===== src/rtl/seg7_pkg.sv =====
// Shared 7-segment glyph table and decoder, used by both the display driver
// and the capture side so encode and decode never drift apart.
package seg7_pkg;

  typedef logic [6:0] seg_t;

  typedef struct packed {
    logic       err;
    logic [3:0] digit;
  } entry_t;

  // bit0=a ... bit6=g, 1 = lit
  localparam seg_t SEG_BLANK = 7'h00;
  localparam seg_t SEG_0     = 7'h3F;
  localparam seg_t SEG_1     = 7'h06;
  localparam seg_t SEG_2     = 7'h5B;
  localparam seg_t SEG_3     = 7'h4F;
  localparam seg_t SEG_4     = 7'h66;
  localparam seg_t SEG_5     = 7'h6D;
  localparam seg_t SEG_6     = 7'h7D;
  localparam seg_t SEG_7     = 7'h07;
  localparam seg_t SEG_8     = 7'h7F;
  localparam seg_t SEG_9     = 7'h6F;
  localparam seg_t SEG_A     = 7'h77;
  localparam seg_t SEG_B     = 7'h7C;
  localparam seg_t SEG_C     = 7'h39;
  localparam seg_t SEG_D     = 7'h5E;
  localparam seg_t SEG_E     = 7'h79;
  localparam seg_t SEG_F     = 7'h71;

  // Blank decodes to a clean zero; callers never queue it.
  function automatic entry_t seg_decode(input seg_t s);
    entry_t e;
    e.err   = 1'b0;
    e.digit = 4'h0;
    case (s)
      SEG_BLANK: e.digit = 4'h0;
      SEG_0:     e.digit = 4'h0;
      SEG_1:     e.digit = 4'h1;
      SEG_2:     e.digit = 4'h2;
      SEG_3:     e.digit = 4'h3;
      SEG_4:     e.digit = 4'h4;
      SEG_5:     e.digit = 4'h5;
      SEG_6:     e.digit = 4'h6;
      SEG_7:     e.digit = 4'h7;
      SEG_8:     e.digit = 4'h8;
      SEG_9:     e.digit = 4'h9;
      SEG_A:     e.digit = 4'hA;
      SEG_B:     e.digit = 4'hB;
      SEG_C:     e.digit = 4'hC;
      SEG_D:     e.digit = 4'hD;
      SEG_E:     e.digit = 4'hE;
      SEG_F:     e.digit = 4'hF;
      default:   e.err   = 1'b1;
    endcase
    return e;
  endfunction

endpackage


===== src/rtl/seg7_capture_if.sv =====
// Decoded-digit stream handshake: producer drives valid/digit/err, consumer drives ready.
interface seg7_capture_if;
  logic       out_valid;
  logic       out_ready;
  logic [3:0] out_digit;
  logic       out_err;

  modport master (output out_valid, output out_digit, output out_err, input out_ready);
  modport slave  (input out_valid, input out_digit, input out_err, output out_ready);
endinterface


===== src/rtl/seg7_fifo.sv =====
// First-word-fall-through FIFO of decoded entries; head is read straight from storage.
module seg7_fifo
  import seg7_pkg::*;
#(
  parameter int DEPTH = 4
) (
  input  logic                     clk,
  input  logic                     rst,
  input  logic                     push_i,
  input  entry_t                   din_i,
  input  logic                     pop_i,
  output entry_t                   dout_o,
  output logic                     full_o,
  output logic                     empty_o,
  output logic [$clog2(DEPTH):0]   level_o
);

  localparam int AW = $clog2(DEPTH);

  entry_t          mem_q [DEPTH];
  logic [AW-1:0]   wr_q, rd_q;
  logic [AW:0]     lvl_q;
  logic            do_push, do_pop;

  assign empty_o = (lvl_q == '0);
  assign full_o  = (lvl_q == (AW+1)'(DEPTH));

  // A full FIFO still takes a push when the head leaves on the same edge.
  assign do_pop  = pop_i & ~empty_o;
  assign do_push = push_i & (~full_o | do_pop);

  always_ff @(posedge clk or posedge rst) begin
    if (rst) begin
      wr_q  <= '0;
      rd_q  <= '0;
      lvl_q <= '0;
      for (int i = 0; i < DEPTH; i++) mem_q[i] <= '0;
    end else begin
      if (do_push) begin
        mem_q[wr_q] <= din_i;
        wr_q        <= wr_q + 1'b1;
      end
      if (do_pop) rd_q <= rd_q + 1'b1;
      if (do_push && !do_pop)      lvl_q <= lvl_q + 1'b1;
      else if (do_pop && !do_push) lvl_q <= lvl_q - 1'b1;
    end
  end

  assign dout_o  = mem_q[rd_q];
  assign level_o = lvl_q;

endmodule


===== src/rtl/seg7_capture.sv =====
// Watches the segment bus, accepts each glyph once it has settled, decodes it
// and queues the result for a valid/ready consumer.
module seg7_capture
  import seg7_pkg::*;
#(
  parameter int STABLE_CYCLES = 4,
  parameter int FIFO_DEPTH    = 4
) (
  input  logic                          clk,
  input  logic                          rst,
  input  seg_t                          seg_in,
  seg7_capture_if.master                dout,
  output logic                          overflow,
  output logic [$clog2(FIFO_DEPTH):0]   level
);

  localparam logic [7:0] CNT_MAX = 8'(STABLE_CYCLES - 1);

  seg_t       s_q;
  logic [7:0] cnt_q, cnt_d;
  logic       armed_q, armed_d;
  logic       ovf_q, ovf_d;
  logic       changed, accept, pop, push;
  logic       full, empty;
  entry_t     head;

  assign changed = (seg_in != s_q);
  // armed gives exactly one entry per settled glyph; blank only re-arms.
  assign accept  = !changed && (cnt_q == CNT_MAX) && armed_q && (s_q != SEG_BLANK);
  assign pop     = dout.out_valid & dout.out_ready;
  assign push    = accept & (~full | pop);

  always_comb begin
    cnt_d   = cnt_q;
    armed_d = armed_q;
    ovf_d   = ovf_q;
    if (changed) begin
      cnt_d   = '0;
      armed_d = 1'b1;
    end else begin
      if (cnt_q != CNT_MAX) cnt_d = cnt_q + 8'd1;
      if (accept)           armed_d = 1'b0;
    end
    if (accept && full && !pop) ovf_d = 1'b1;
  end

  always_ff @(posedge clk or posedge rst) begin
    if (rst) begin
      s_q     <= SEG_BLANK;
      cnt_q   <= '0;
      armed_q <= 1'b1;
      ovf_q   <= 1'b0;
    end else begin
      s_q     <= seg_in;
      cnt_q   <= cnt_d;
      armed_q <= armed_d;
      ovf_q   <= ovf_d;
    end
  end

  seg7_fifo #(.DEPTH(FIFO_DEPTH)) u_fifo (
    .clk     (clk),
    .rst     (rst),
    .push_i  (push),
    .din_i   (seg_decode(s_q)),
    .pop_i   (dout.out_ready),
    .dout_o  (head),
    .full_o  (full),
    .empty_o (empty),
    .level_o (level)
  );

  assign dout.out_valid = ~empty;
  assign dout.out_digit = head.digit;
  assign dout.out_err   = head.err;
  assign overflow       = ovf_q;

endmodule


===== src/flat_wrapper.sv =====
// flat-port wrapper written by rule: the top's interface ports become plain ports
module seg7_capture_flat import seg7_pkg::*;
#(
  parameter int STABLE_CYCLES = 4,
  parameter int FIFO_DEPTH    = 4
)
  (clk, rst, seg_in, overflow, level, dout_out_valid, dout_out_digit, dout_out_err, dout_out_ready);
  seg7_capture_if dout_i ();
  input  logic clk;
  input  logic rst;
  input  seg_t seg_in;
  output logic overflow;
  output logic [$clog2(FIFO_DEPTH):0] level;
  output wire logic [$bits(dout_i.out_valid)-1:0] dout_out_valid;
  output wire logic [$bits(dout_i.out_digit)-1:0] dout_out_digit;
  output wire logic [$bits(dout_i.out_err)-1:0] dout_out_err;
  input wire logic [$bits(dout_i.out_ready)-1:0] dout_out_ready;
  assign dout_out_valid = dout_i.out_valid;
  assign dout_out_digit = dout_i.out_digit;
  assign dout_out_err = dout_i.out_err;
  assign dout_i.out_ready = dout_out_ready;
  seg7_capture #(.STABLE_CYCLES(STABLE_CYCLES), .FIFO_DEPTH(FIFO_DEPTH)) u_core (.clk(clk), .rst(rst), .seg_in(seg_in), .dout(dout_i), .overflow(overflow), .level(level));
endmodule

===== config.mk =====
export PLATFORM = ihp-sg13g2
export DESIGN_NAME = seg7_capture_flat
export DESIGN_NICKNAME = d
export VERILOG_FILES = /design/src/rtl/seg7_pkg.sv /design/src/rtl/seg7_capture_if.sv /design/src/rtl/seg7_fifo.sv /design/src/rtl/seg7_capture.sv /design/src/flat_wrapper.sv
export SDC_FILE = /design/constraint.sdc
export NUM_CORES = 1
export LEC_CHECK = 0
export BUFFER_PORTS_ARGS = -buffer_cell sg13g2_buf_4
export CORE_ASPECT_RATIO = 1.1
export CORE_MARGIN = 24
export CORE_UTILIZATION = 40
export CTS_CLUSTER_SIZE = 6
export DETAILED_ROUTE_END_ITERATION = 12
export GPL_TIMING_DRIVEN = 0
export SLEW_MARGIN = 20
export SYNTH_ARGS = -nofsm -noshare
export SYNTH_HDL_FRONTEND = slang
export SYNTH_HIERARCHICAL = 1
export SYNTH_SLANG_ARGS = --single-unit

===== constraint.sdc =====
create_clock -name clk -period 2.1 [get_ports clk]
set_input_delay 0.105 -clock clk [delete_from_list [all_inputs] [get_ports clk]]
set_output_delay 0.105 -clock clk [all_outputs]
set_load 0.05 [all_outputs]

# After elaboration in Yosys (flattened, before gate mapping)
# Index checks and enable logic that the tools add are counted.
dict set report classes {
  bitwise 8
  mux 14
  div_mod_pow 0
  n_shift 0
  n_addsub 5
  reduce_logical 18
  mul 0
  n_eq_ne 20
  n_lt_le_gt_ge 3
}
# operator count
set ops {}
lappend ops {{$eq 7x7->1 const B} 12}
lappend ops {{$pmux 4 s15} 1}
lappend ops {{$bwmux 20} 1}
lappend ops {{$reduce_or 17->1} 1}
lappend ops {{$mux 8} 2}
lappend ops {{$mux 5} 3}
lappend ops {{$eq 7x3->1 const B} 2}
lappend ops {{$eq 7x6->1 const B} 2}
lappend ops {{$bmux 5 s2} 1}
lappend ops {{$demux 5 s2} 1}
lappend ops {{$add 8x1->8 const B} 1}
lappend ops {{$eq 8x2->1 const B} 1}
lappend ops {{$logic_and 1x1->1} 8}
lappend ops {{$ne 8x2->1 const B} 1}
lappend ops {{$logic_not 7->1} 1}
lappend ops {{$ne 7x7->1} 1}
lappend ops {{$reduce_bool 7->1} 1}
lappend ops {{$ge 3x3->1 const B} 2}
lappend ops {{$mux 3} 2}
lappend ops {{$not 2->3} 2}
lappend ops {{$reduce_bool 2->1} 3}
lappend ops {{$add 2x1->2 const B} 2}
lappend ops {{$add 3x1->3 const B} 1}
lappend ops {{$and 1x1->1} 3}
lappend ops {{other kinds (8)} 13}
dict set report totals {
  mem_bits_rw 0
  n_memories 0
  latch_bits 0
  register_bits 44
  elab_cells 83
  in_bits 10
  out_inout_bits 10
  mem_bits_ro 0
}

# Depth between registers and ports, before layout
# Gate-level depths: netlist of run 1.
dict set report logic_depth {
  word_depth 11
  mapped_depth 12
  mapped_depth_nobuf 9
}

# By module
# Netlist of run 1, hierarchy kept.
# module instances cells_per_inst area_each_um2 seq_area_each_um2
set modules_own_cells {}
lappend modules_own_cells {seg7_fifo 1 99 2387.8 1322.7}
lappend modules_own_cells {seg7_capture 1 134 1957.6 832.8}

# Worst setup path after synthesis of run 1
# Ideal clock, no wire load.
dict set report synth_path {
  kind {reg-to-reg}
  from {reg u_core.s_q[1]}
  to {reg u_core/u_fifo/mem_q[12] (netlist name)}
  arrival_time_ps 1606
  setup_slack_ps 371
  period_less_slack_ps 1729
  setup_ps 123
  path_stages_with_launch 12
  path_cell_list {dfrbpq_1 > buf_8 > xor2_1 > nor4_1 > nand4_1 > buf_4 > nor3_2 > nor2b_1 > nand2_1 > a21oi_2 > nor2b_2 > mux2_1}
}
dict set report synth_via {
  elab_chain_cells 7
  word_cells_on_any_way 25
  cone_classes {eq/ne: 16; mux: 2; bitwise: 2; reduce/logical: 5}
}
# element line_no
set synth_rtl {}
lappend synth_rtl {{start, declared} seg7_capture.sv:19} ;# seg_t s_q;
lappend synth_rtl {{start signal, assigned} seg7_capture.sv:54} ;# s_q <= seg_in;
lappend synth_rtl {{$ne 7x7->1} seg7_capture.sv:27} ;# assign changed = (seg_in != s_q);
lappend synth_rtl {{$logic_not 1->1} seg7_capture.sv:29} ;# assign accept = !changed && (cnt_q == CNT_MAX) && armed_q && (s_q != SEG_BLANK);
lappend synth_rtl {{$logic_and 1x1->1 (2 in a row)} seg7_capture.sv:29}
lappend synth_rtl {{$logic_and 1x1->1 (*)} seg7_capture.sv:29}
lappend synth_rtl {{$and 1x1->1 (*)} seg7_capture.sv:31} ;# assign push = accept & (~full | pop);
lappend synth_rtl {{named net u_core.push} seg7_capture.sv:23} ;# logic changed, accept, pop, push;
lappend synth_rtl {{$and 1x1->1 (*)} seg7_fifo.sv:30} ;# assign do_push = push_i & (~full_o | do_pop);
lappend synth_rtl {{end signal, assigned by index} seg7_fifo.sv:40} ;# mem_q[wr_q] <= din_i;
lappend synth_rtl {{end, declared} seg7_fifo.sv:20} ;# entry_t mem_q [DEPTH];
# The timed path passes the listed nets; every way through them passes the cells marked *.
# A chain may end at the register's enable or synchronous reset.

# Worst setup path after layout of run 1
dict set report layout_path {
  from {reg u_core.s_q[1]}
  to {reg u_core/u_fifo/mem_q[14] (netlist name)}
}
# The elaborated chain is that of the path after synthesis.

==> flow_summary.toml, run 1 <==
[min_path]
hold_path.class = "primary input to register"
worstHoldStart = "dout_out_ready"
holdPathEnd = "u_core/u_fifo/rd_q[0]"
holdPathStages = 3

[place]
pre_cts_ws_ns = -0.221
numPortBuffers = 19
hpwl_mm = 5.00
globalplace.congestion = 0.483
place_area_sq_um = 4740

[detailed_routing]
ant_nets = 0
dr.max_layer_used = "Metal4"
num_vias = 1788
via_per_inst = 6.10
drt_iter0_markers = 157
metal3_length_mm = 3.10
drc = 0
routed_wl_mm = 6.95
post_drt_wl_per_cell_um = 23.7
firstDrtPassIters = 4
wl_metal4_um = 60
wl_metal2_mm = 3.78

[die]
start_util_pct = 41.3
die_h_um = 157
core-area_sq_um = 10500
taps = 0
rows = 28
die_w_um = 147
die_area_sq_um = 23200
io_pins = 20

[sta]
slew_headroom_pct = 84.4
rsz0062_at_grt = "false"
setup_ws_ns = 0.166
setup_viol = 0
worst_slew_pin_slew_ns = 0.392
whs_ns = 0.0983
period_share_pct = 92.1
fin_crit_ns = 1.93
fmax_ghz = 0.517
finalMaxSlewViolations = 0
skew_ns = 0.00419
fin_setup_tns_ns = 0
drv_fanout = 0
finalHoldViolations = 0

[worst_setup_path]
ff2ff_path_depth = 14
crit_path_end_kind = "register"
worstPathRequired_ns = 2.21
cp-start-kind = "register"
r2r_end = "u_core/u_fifo/mem_q[14]"
path_cells = "buf_8 > buf_2 > xor2_1 > nor4_2 > nand4_1 > buf_4 > buf_4 > nor3_2 > nor2b_2 > nand2_1 > a21oi_2 > nor2b_2 > buf_2 > mux2_1"
path_class = "register to register"
crit_family = "simple AND/OR/NAND/NOR gates"
worstPathArrival_ns = 2.05
rrSetupSlack_ns = 0.17
crit_buf_inv = 5
cp_max_fo = 8
timing.rr.start = "u_core/s_q[1]"
slowest_stage = "dfrbpq_1"
slowest_delay_ns = 0.19

[final_layout]
drive_above_1_share_pct = 18.4
fin_area_sq_um = 5080
nFillCells = 607
nets = 301
antennaDiodeCount = 0
seq_area_sq_um = 2160
area_growth_pct = 16.8
multi_input_area_sq_um = 1970

[logic_synthesis]
synth_common_cells = "dfrbpq_1 (44), mux2_1 (20), nor2_1 (17), o21ai_1 (14), nand2_1 (12)"
netlist_instances = 233
synth_seq_cells = 44
synth_top_area_share_pct = 49.6
yosysSeqAreaShare_pct = 49.6
syn-num-nets = 243
synth.avg_cell_area_sq_um = 18.7
ys_types = 34
yosys-top-cells-area = "dfrbpq_1 (50%), mux2_1 (8.4%), mux4_1 (4.4%)"
ys.warnings.count = 5
yosysMostFrequentCell = "dfrbpq_1"
ys.flop_type = "dfrbpq_1"
netlist_area_sq_um = 4350
synth_top_area_cell = "dfrbpq_1"

[pwr]
ir_drop_mv = 2.21
p_per_area_nw_per_um2 = 310
p_leak_nw = 368

[clock_tree]
cts-root-buf = "buf_4"
cts_buffer_depth = 2
clk_pin_slew_worst_paths_ns = 0.04
clk_latency_ns = 0.23
cts-buffers-inserted = 9
cts_tree = "done"
clock_sinks = 44
htree_num_levels = 3

[outcome]
outcome = "finished clean"

[global_routing]
grt_usage_pct = 4.45
first_global_vias = 1899
grt.overflow.total = 0
grt_max_degree = 9
grt_pass1_wl_mm = 11.6
antenna_found_initial = 0

[run]
cap_violations = 0
kinds of logic after synthesis:
family          Yosys count  synth area share [%]
mux                      25                  12.7
buf+inv                  26                  5.72
flops                    44                  49.6
simple gates             92                  19.7
xor+xnor                 17                  5.68
compound gates           29                  6.51
routing by layer:
metal,GRT usage (%),up-vias
Metal5,0,-
Metal4,0,0
Metal3,7.26,24
Metal2,11.0,794
Metal1,-,970
where the power goes:
group	internal (mW)	switching, mW	total (mW)
clock network	0.163	0.185	0.349
logic	0.0423	0.0482	0.0906
registers	1.13	0.00374	1.14
how the worst max path moves through the flow:
stage,startpoint,end,cells after the start
global placement,u_core/s_q[1],u_core/u_fifo/mem_q[10],11
CTS,u_core/s_q[1],u_core/u_fifo/mem_q[14],14
detailed placement,u_core/s_q[1],u_core/u_fifo/mem_q[10],13
floorplan,u_core/s_q[1],u_core/u_fifo/mem_q[12],11
finish,u_core/s_q[1],u_core/u_fifo/mem_q[14],14
global route,u_core/s_q[1],u_core/u_fifo/mem_q[14],14
stage by stage:
step	instances	util, %	total power [mW]
2_1_floorplan	233	-	1.20
3_3_place_gp	252	43.9	1.22
3_5_place_dp	269	45.1	1.23
4_1_cts	293	48.0	1.59
5_1_grt	293	48.3	1.63
6_report	293	48.3	1.57
placed cells by master, fill, tap and decap left out, types with 6 or more instances in the layout:
cell type      instances
dfrbpq_1              44
buf_4                 32
buf_1                 21
mux2_1                20
nor2_1                17
inv_1                 15
o21ai_1               14
nand2_1               12
nand3_1               10
a21oi_1                9
xor2_1                 9
buf_2                  8
xnor2_1                8
dlygate4sd3_1          7
and2_1                 7
nor3_1                 6
worst min-delay path, stage by stage:
cell and delay (ns):
buf_4 0.08, nand2b_1 0.05, xnor2_1 0.05
sequential cells by signal, summed over array words and instances (netlist names):
register,count
u_core/u_fifo/mem_q,20
u_core/cnt_q,8
u_core/s_q,7
u_core/u_fifo/level_o,3
u_core/u_fifo/rd_q,2
u_core/u_fifo/wr_q,2
u_core/armed_q,1
u_core/overflow,1
layout make-up:
class,count,share of cell area (%)
Buffer,15,3.72
Timing Repair Buffer,47,10.9
Multi-Input combinational cell,163,38.7
Clock inverter,4,0.429
Inverter,11,1.18
Clock buffer,9,2.57
Sequential cell,44,42.5
what timing repair did:
action,4_1_cts,5_1_grt
setup buffers,4,0
hold buffers,7,0
resized for setup,1,6
hold endpoints to repair,7,0
endpoints found under the setup margin,22,23
No activity file was read; power rests on OpenSTA's default activity.
==> run 2, diff against run 1 <==
--- a/config.mk
+++ b/config.mk
@@ -6,12 +6,16 @@
 export NUM_CORES = 1
 export LEC_CHECK = 0
 export BUFFER_PORTS_ARGS = -buffer_cell sg13g2_buf_4
+export CELL_PAD_IN_SITES_DETAIL_PLACEMENT = 1
+export CELL_PAD_IN_SITES_GLOBAL_PLACEMENT = 1
 export CORE_ASPECT_RATIO = 1.1
 export CORE_MARGIN = 24
 export CORE_UTILIZATION = 40
 export CTS_CLUSTER_SIZE = 6
 export DETAILED_ROUTE_END_ITERATION = 12
 export GPL_TIMING_DRIVEN = 0
+export PLACE_DENSITY_LB_ADDON = 0.1
+export REMOVE_ABC_BUFFERS = 1
 export SLEW_MARGIN = 20
 export SYNTH_ARGS = -nofsm -noshare
 export SYNTH_HDL_FRONTEND = slang
==> flow_summary.toml, run 2 (same netlist as run 1, synthesis figures left out) <==
[pwr]
total_power_mw = 1.57
p_per_area_nw_per_um2 = 319
p_leak_nw = 352
ir_drop_mv = 2.56

[final_layout]
final_cell_mix = "dfrbpq_1 (44), buf_4 (30), buf_1 (24)"
largest_register_ff_count = 20
finalNonFillerCells = 284
final_util_pct = 46.9
fin_area_sq_um = 4930
area_growth_pct = 13.4
nets = 292
drive_above_1_share_pct = 13.7
mostFrequentLayoutCell = "dfrbpq_1"
antennaDiodeCount = 0
top_register = "u_core/u_fifo/mem_q"
reg_top3 = "u_core/u_fifo/mem_q (20), u_core/cnt_q (8), u_core/s_q (7)"

[worst_setup_path]
crit_buf_inv = 2
cp-startpoint = "u_core/s_q[2]"
ff2ff_path_depth = 10
path_cells = "buf_1 > xor2_1 > nor4_1 > nand4_1 > buf_4 > nor3_2 > nor2b_2 > nor2b_1 > and3_1 > mux2_1"
path_class = "register to register"
cp.depth = 10
worstPathRequired_ns = 2.21
cp-endpoint = "u_core/u_fifo/mem_q[9]"
crit_path_end_kind = "register"
rrSetupSlack_ns = 0.22
slowest_delay_ns = 0.25
slowest_stage = "and3_1"
crit_family = "simple AND/OR/NAND/NOR gates"
worstPathArrival_ns = 1.99
cp_max_fo = 8
cp-start-kind = "register"
r2r_end = "u_core/u_fifo/mem_q[9]"
timing.rr.start = "u_core/s_q[2]"

[detailed_routing]
post_drt_wl_per_cell_um = 25.4
via_per_inst = 6.15
drc = 0
ant_nets = 0
firstDrtPassIters = 4
num_vias = 1747
drt_iter0_markers = 86
routed_wl_mm = 7.22

[sta]
skew_ns = 0.00814
slew_headroom_pct = 83.6
drv_fanout = 0
whs_ns = 0.0976
setup_viol = 0
worst_slew_pin_slew_ns = 0.412
finalMaxSlewViolations = 0
setup_ws_ns = 0.217
fmax_ghz = 0.531
fin_setup_tns_ns = 0
period_share_pct = 89.7
fin_crit_ns = 1.88
rsz0062_at_grt = "false"
finalHoldViolations = 0

[place]
pre_cts_ws_ns = -0.133
placed_cells = 258
numPortBuffers = 19
hpwl_mm = 5.45
globalplace.congestion = 0.489
place_area_sq_um = 4580

[clock_tree]
cts-root-buf = "buf_4"
clk_pin_slew_worst_paths_ns = 0.05
cts-buffers-inserted = 9
cts_buffer_depth = 2
clk_latency_ns = 0.23
cts_tree = "done"
clock_sinks = 44
htree_num_levels = 3

[die]
io_pins = 20
core-area_sq_um = 10500
die_area_sq_um = 23200
die_w_um = 147
taps = 0
die_h_um = 157
start_util_pct = 41.3
rows = 28

[outcome]
outcome = "finished clean"

[global_routing]
grt_usage_pct = 4.64
first_global_vias = 1926
grt_max_degree = 9
grt_pass1_wl_mm = 12.1
antenna_found_initial = 0
grt.overflow.total = 0

[run]
cap_violations = 0

[min_path]
hold_path.class = "primary input to register"
-- run 2: changes by cell type in the layout (fill, tap and decap cells not counted), sizes merged --
cell  previous run  this run
buf             64        55
-- run 2: power by group --
part	total, mW	internal [mW]	switching, mW
Sequential	1.14	1.13	0.00475
Combinational	0.0846	0.0384	0.0462
Clock	0.350	0.163	0.186
-- run 2: worst min path at each step --
| stage | start | cells past startpoint | end |
|---|---|---|---|
| after floorplan | seg_in[0] | 0 | u_core/s_q[0] |
| after global placement | seg_in[6] | 1 | u_core/s_q[6] |
| after detailed placement | seg_in[2] | 1 | u_core/s_q[2] |
| after CTS | dout_out_ready | 3 | u_core/u_fifo/rd_q[0] |
| after global routing | rst | 2 | u_core/cnt_q[2] |
| final | dout_out_ready | 3 | u_core/u_fifo/rd_q[1] |
-- run 2: metal layers --
metal | GRT usage, % | wire, um | vias to the layer above
Metal4 | 0 | 54 | 0
Metal5 | 0 | 0 | -
Metal2 | 11.8 | 3980 | 789
Metal3 | 7.32 | 3190 | 12
Metal1 | - | - | 946
-- run 2: worst min-delay path, delay by kind of cell --
kind | cells | cell delay [ns]
buf+inv | 1 | 0.08
simple gates | 1 | 0.05
xor+xnor | 1 | 0.05
-- run 2: cell type report --
cell class                 instances  area, sq um
fill                             694         5590
timing repair buffer              53          617
clock buffer                       9          131
clock inverter                     4         21.8
inverter                          11         59.9
sequential                        44         2160
multi-input combinational        163         1950
-- run 2: repair_timing --
action | in CTS | in global routing
endpoints found under the setup margin | 20 | 21
gates resized for setup | 1 | 0
setup buffers | 1 | 5
pin swaps | 2 | 1
hold buffers | 7 | 0
endpoints found under the hold margin | 7 | 0
==> run 3, diff against run 2 <==
--- a/config.mk
+++ b/config.mk
@@ -14,10 +14,12 @@
 export CTS_CLUSTER_SIZE = 6
 export DETAILED_ROUTE_END_ITERATION = 12
 export GPL_TIMING_DRIVEN = 0
+export MAX_ROUTING_LAYER = Metal4
 export PLACE_DENSITY_LB_ADDON = 0.1
 export REMOVE_ABC_BUFFERS = 1
-export SLEW_MARGIN = 20
+export SLEW_MARGIN = 15
 export SYNTH_ARGS = -nofsm -noshare
 export SYNTH_HDL_FRONTEND = slang
 export SYNTH_HIERARCHICAL = 1
 export SYNTH_SLANG_ARGS = --single-unit
+export TNS_END_PERCENT = 5
==> flow_summary.toml, run 3 (same netlist as run 1, synthesis figures left out) <==
[min_path]
worstHoldStart = "dout_out_ready"
holdPathEnd = "u_core/u_fifo/rd_q[1]"
holdPathStages = 3
hold_path.class = "primary input to register"

[pwr]
power_frac_comb_pct = 5.4
sw_frac_of_total_pct = 15.0
total_power_mw = 1.57
seqPwrFrac_pct = 72.4
ir_drop_mv = 2.56
cellInternalPower_mw = 1.33
p_per_area_nw_per_um2 = 320
p_leak_nw = 354
clkPwrFrac_pct = 22.2
power_switching_uw = 236

[final_layout]
final_util_pct = 46.7
top_register = "u_core/u_fifo/mem_q"
nets = 289
fin_area_sq_um = 4910
reg_top3 = "u_core/u_fifo/mem_q (20), u_core/cnt_q (8), u_core/s_q (7)"
finalNonFillerCells = 281
largest_register_ff_count = 20
drive_above_1_share_pct = 14.6
final_cell_mix = "dfrbpq_1 (44), buf_4 (30), buf_1 (21)"
antennaDiodeCount = 0
area_growth_pct = 13.0
mostFrequentLayoutCell = "dfrbpq_1"

[sta]
fin_setup_tns_ns = 0
slew_headroom_pct = 83.5
fmax_ghz = 0.513
period_share_pct = 92.7
finalMaxSlewViolations = 0
fin_crit_ns = 1.95
setup_viol = 0
finalHoldViolations = 0
worst_slew_pin_slew_ns = 0.414
drv_fanout = 0
skew_ns = 0.00685
setup_ws_ns = 0.152
whs_ns = 0.0974

[worst_setup_path]
crit_buf_inv = 3
path_cells = "buf_1 > xor2_1 > nor4_1 > nand4_1 > buf_4 > nor3_2 > nor2b_2 > nand2_1 > a21oi_2 > nor2b_2 > buf_8 > mux2_1"
crit_path_end_kind = "register"
crit_family = "simple AND/OR/NAND/NOR gates"
rrSetupSlack_ns = 0.15
slowest_delay_ns = 0.21
cp_max_fo = 8
path_class = "register to register"
cp.depth = 12
timing.rr.start = "u_core/s_q[2]"
r2r_end = "u_core/u_fifo/mem_q[10]"
worstPathRequired_ns = 2.21
cp_common_cell = "nor2b_2"
cp-start-kind = "register"
ff2ff_path_depth = 12
worstPathArrival_ns = 2.06
slowest_stage = "dfrbpq_1"

[die]
die_h_um = 157
rows = 28
taps = 0
start_util_pct = 41.3
die_w_um = 147
die_area_sq_um = 23200
io_pins = 20
core-area_sq_um = 10500

[place]
pre_cts_ws_ns = -0.133
place_area_sq_um = 4580
numPortBuffers = 19
globalplace.congestion = 0.602
placed_cells = 258
hpwl_mm = 5.45

[clock_tree]
cts_tree = "done"
cts_buffer_depth = 2
cts-root-buf = "buf_4"
clock_sinks = 44
clk_latency_ns = 0.23
clk_pin_slew_worst_paths_ns = 0.05
htree_num_levels = 3
cts-buffers-inserted = 9

[detailed_routing]
drt_iter0_markers = 73
firstDrtPassIters = 4
drc = 0
wl_metal4_um = 80
wl_metal2_mm = 3.95
post_drt_wl_per_cell_um = 25.6
via_per_inst = 6.21
metal3_length_mm = 3.16
ant_nets = 0
num_vias = 1746
routed_wl_mm = 7.19

[global_routing]
first_global_vias = 1953
grt_usage_pct = 6.43
antenna_found_initial = 0
grt_max_degree = 9
grt_pass1_wl_mm = 12.1
grt.overflow.total = 0

[run]
cap_violations = 0

[outcome]
outcome = "finished clean"
## run 3: changes by cell type in the layout (fill, tap and decap cells not counted)
cell,change
and3_1,-1
and2_2,+1
buf_1,-3
and2_1,-1
and3_2,+1
## run 3: metal layers
layer	share of wire (%)	track usage [%]
Metal5	0	-
Metal2	55	11.6
Metal3	44	7.35
Metal4	1.1	0
## run 3: worst max-delay path by stage
stage,start,to,slack [ns]
global placement,u_core/s_q[3],u_core/u_fifo/mem_q[18],-0.45
floorplan,u_core/s_q[3],u_core/u_fifo/mem_q[19],0.15
detailed placement,u_core/s_q[2],u_core/u_fifo/mem_q[15],-0.13
global route,u_core/s_q[2],u_core/u_fifo/mem_q[13],-0.03
finish,u_core/s_q[2],u_core/u_fifo/mem_q[10],0.15
CTS,u_core/s_q[2],u_core/u_fifo/mem_q[14],0.02
## run 3: layout make-up
class | count | area, sq um
timing repair buffer | 50 | 595
fill | 692 | 5610
sequential | 44 | 2160
clock buffer | 9 | 131
multi-input combinational | 163 | 1950
inverter | 11 | 59.9
clock inverter | 4 | 21.8
## run 3: worst min-delay path, cell delays in order
cell,delay (ns)
buf_4,0.08
nand3b_1,0.05
xnor2_1,0.05
## run 3: what timing repair did
action / CTS / global route
hold buffers: 7 / 0
setup buffers: 1 / 2
pin swaps: 2 / 1
gates resized for setup: 1 / 2
endpoints found under the setup margin: 20 / 21
endpoints found under the hold margin: 7 / 0
## run 3: power groups by stage
stage                     registers [mW]  logic, mW  clock network (mW)
final                               1.14     0.0846               0.349
after global routing                1.14     0.0939               0.400
after CTS                           1.14     0.0851               0.363
after detailed placement            1.15     0.0770                   0
after global placement              1.16     0.0575                   0
after floorplan                     1.16     0.0375                   0
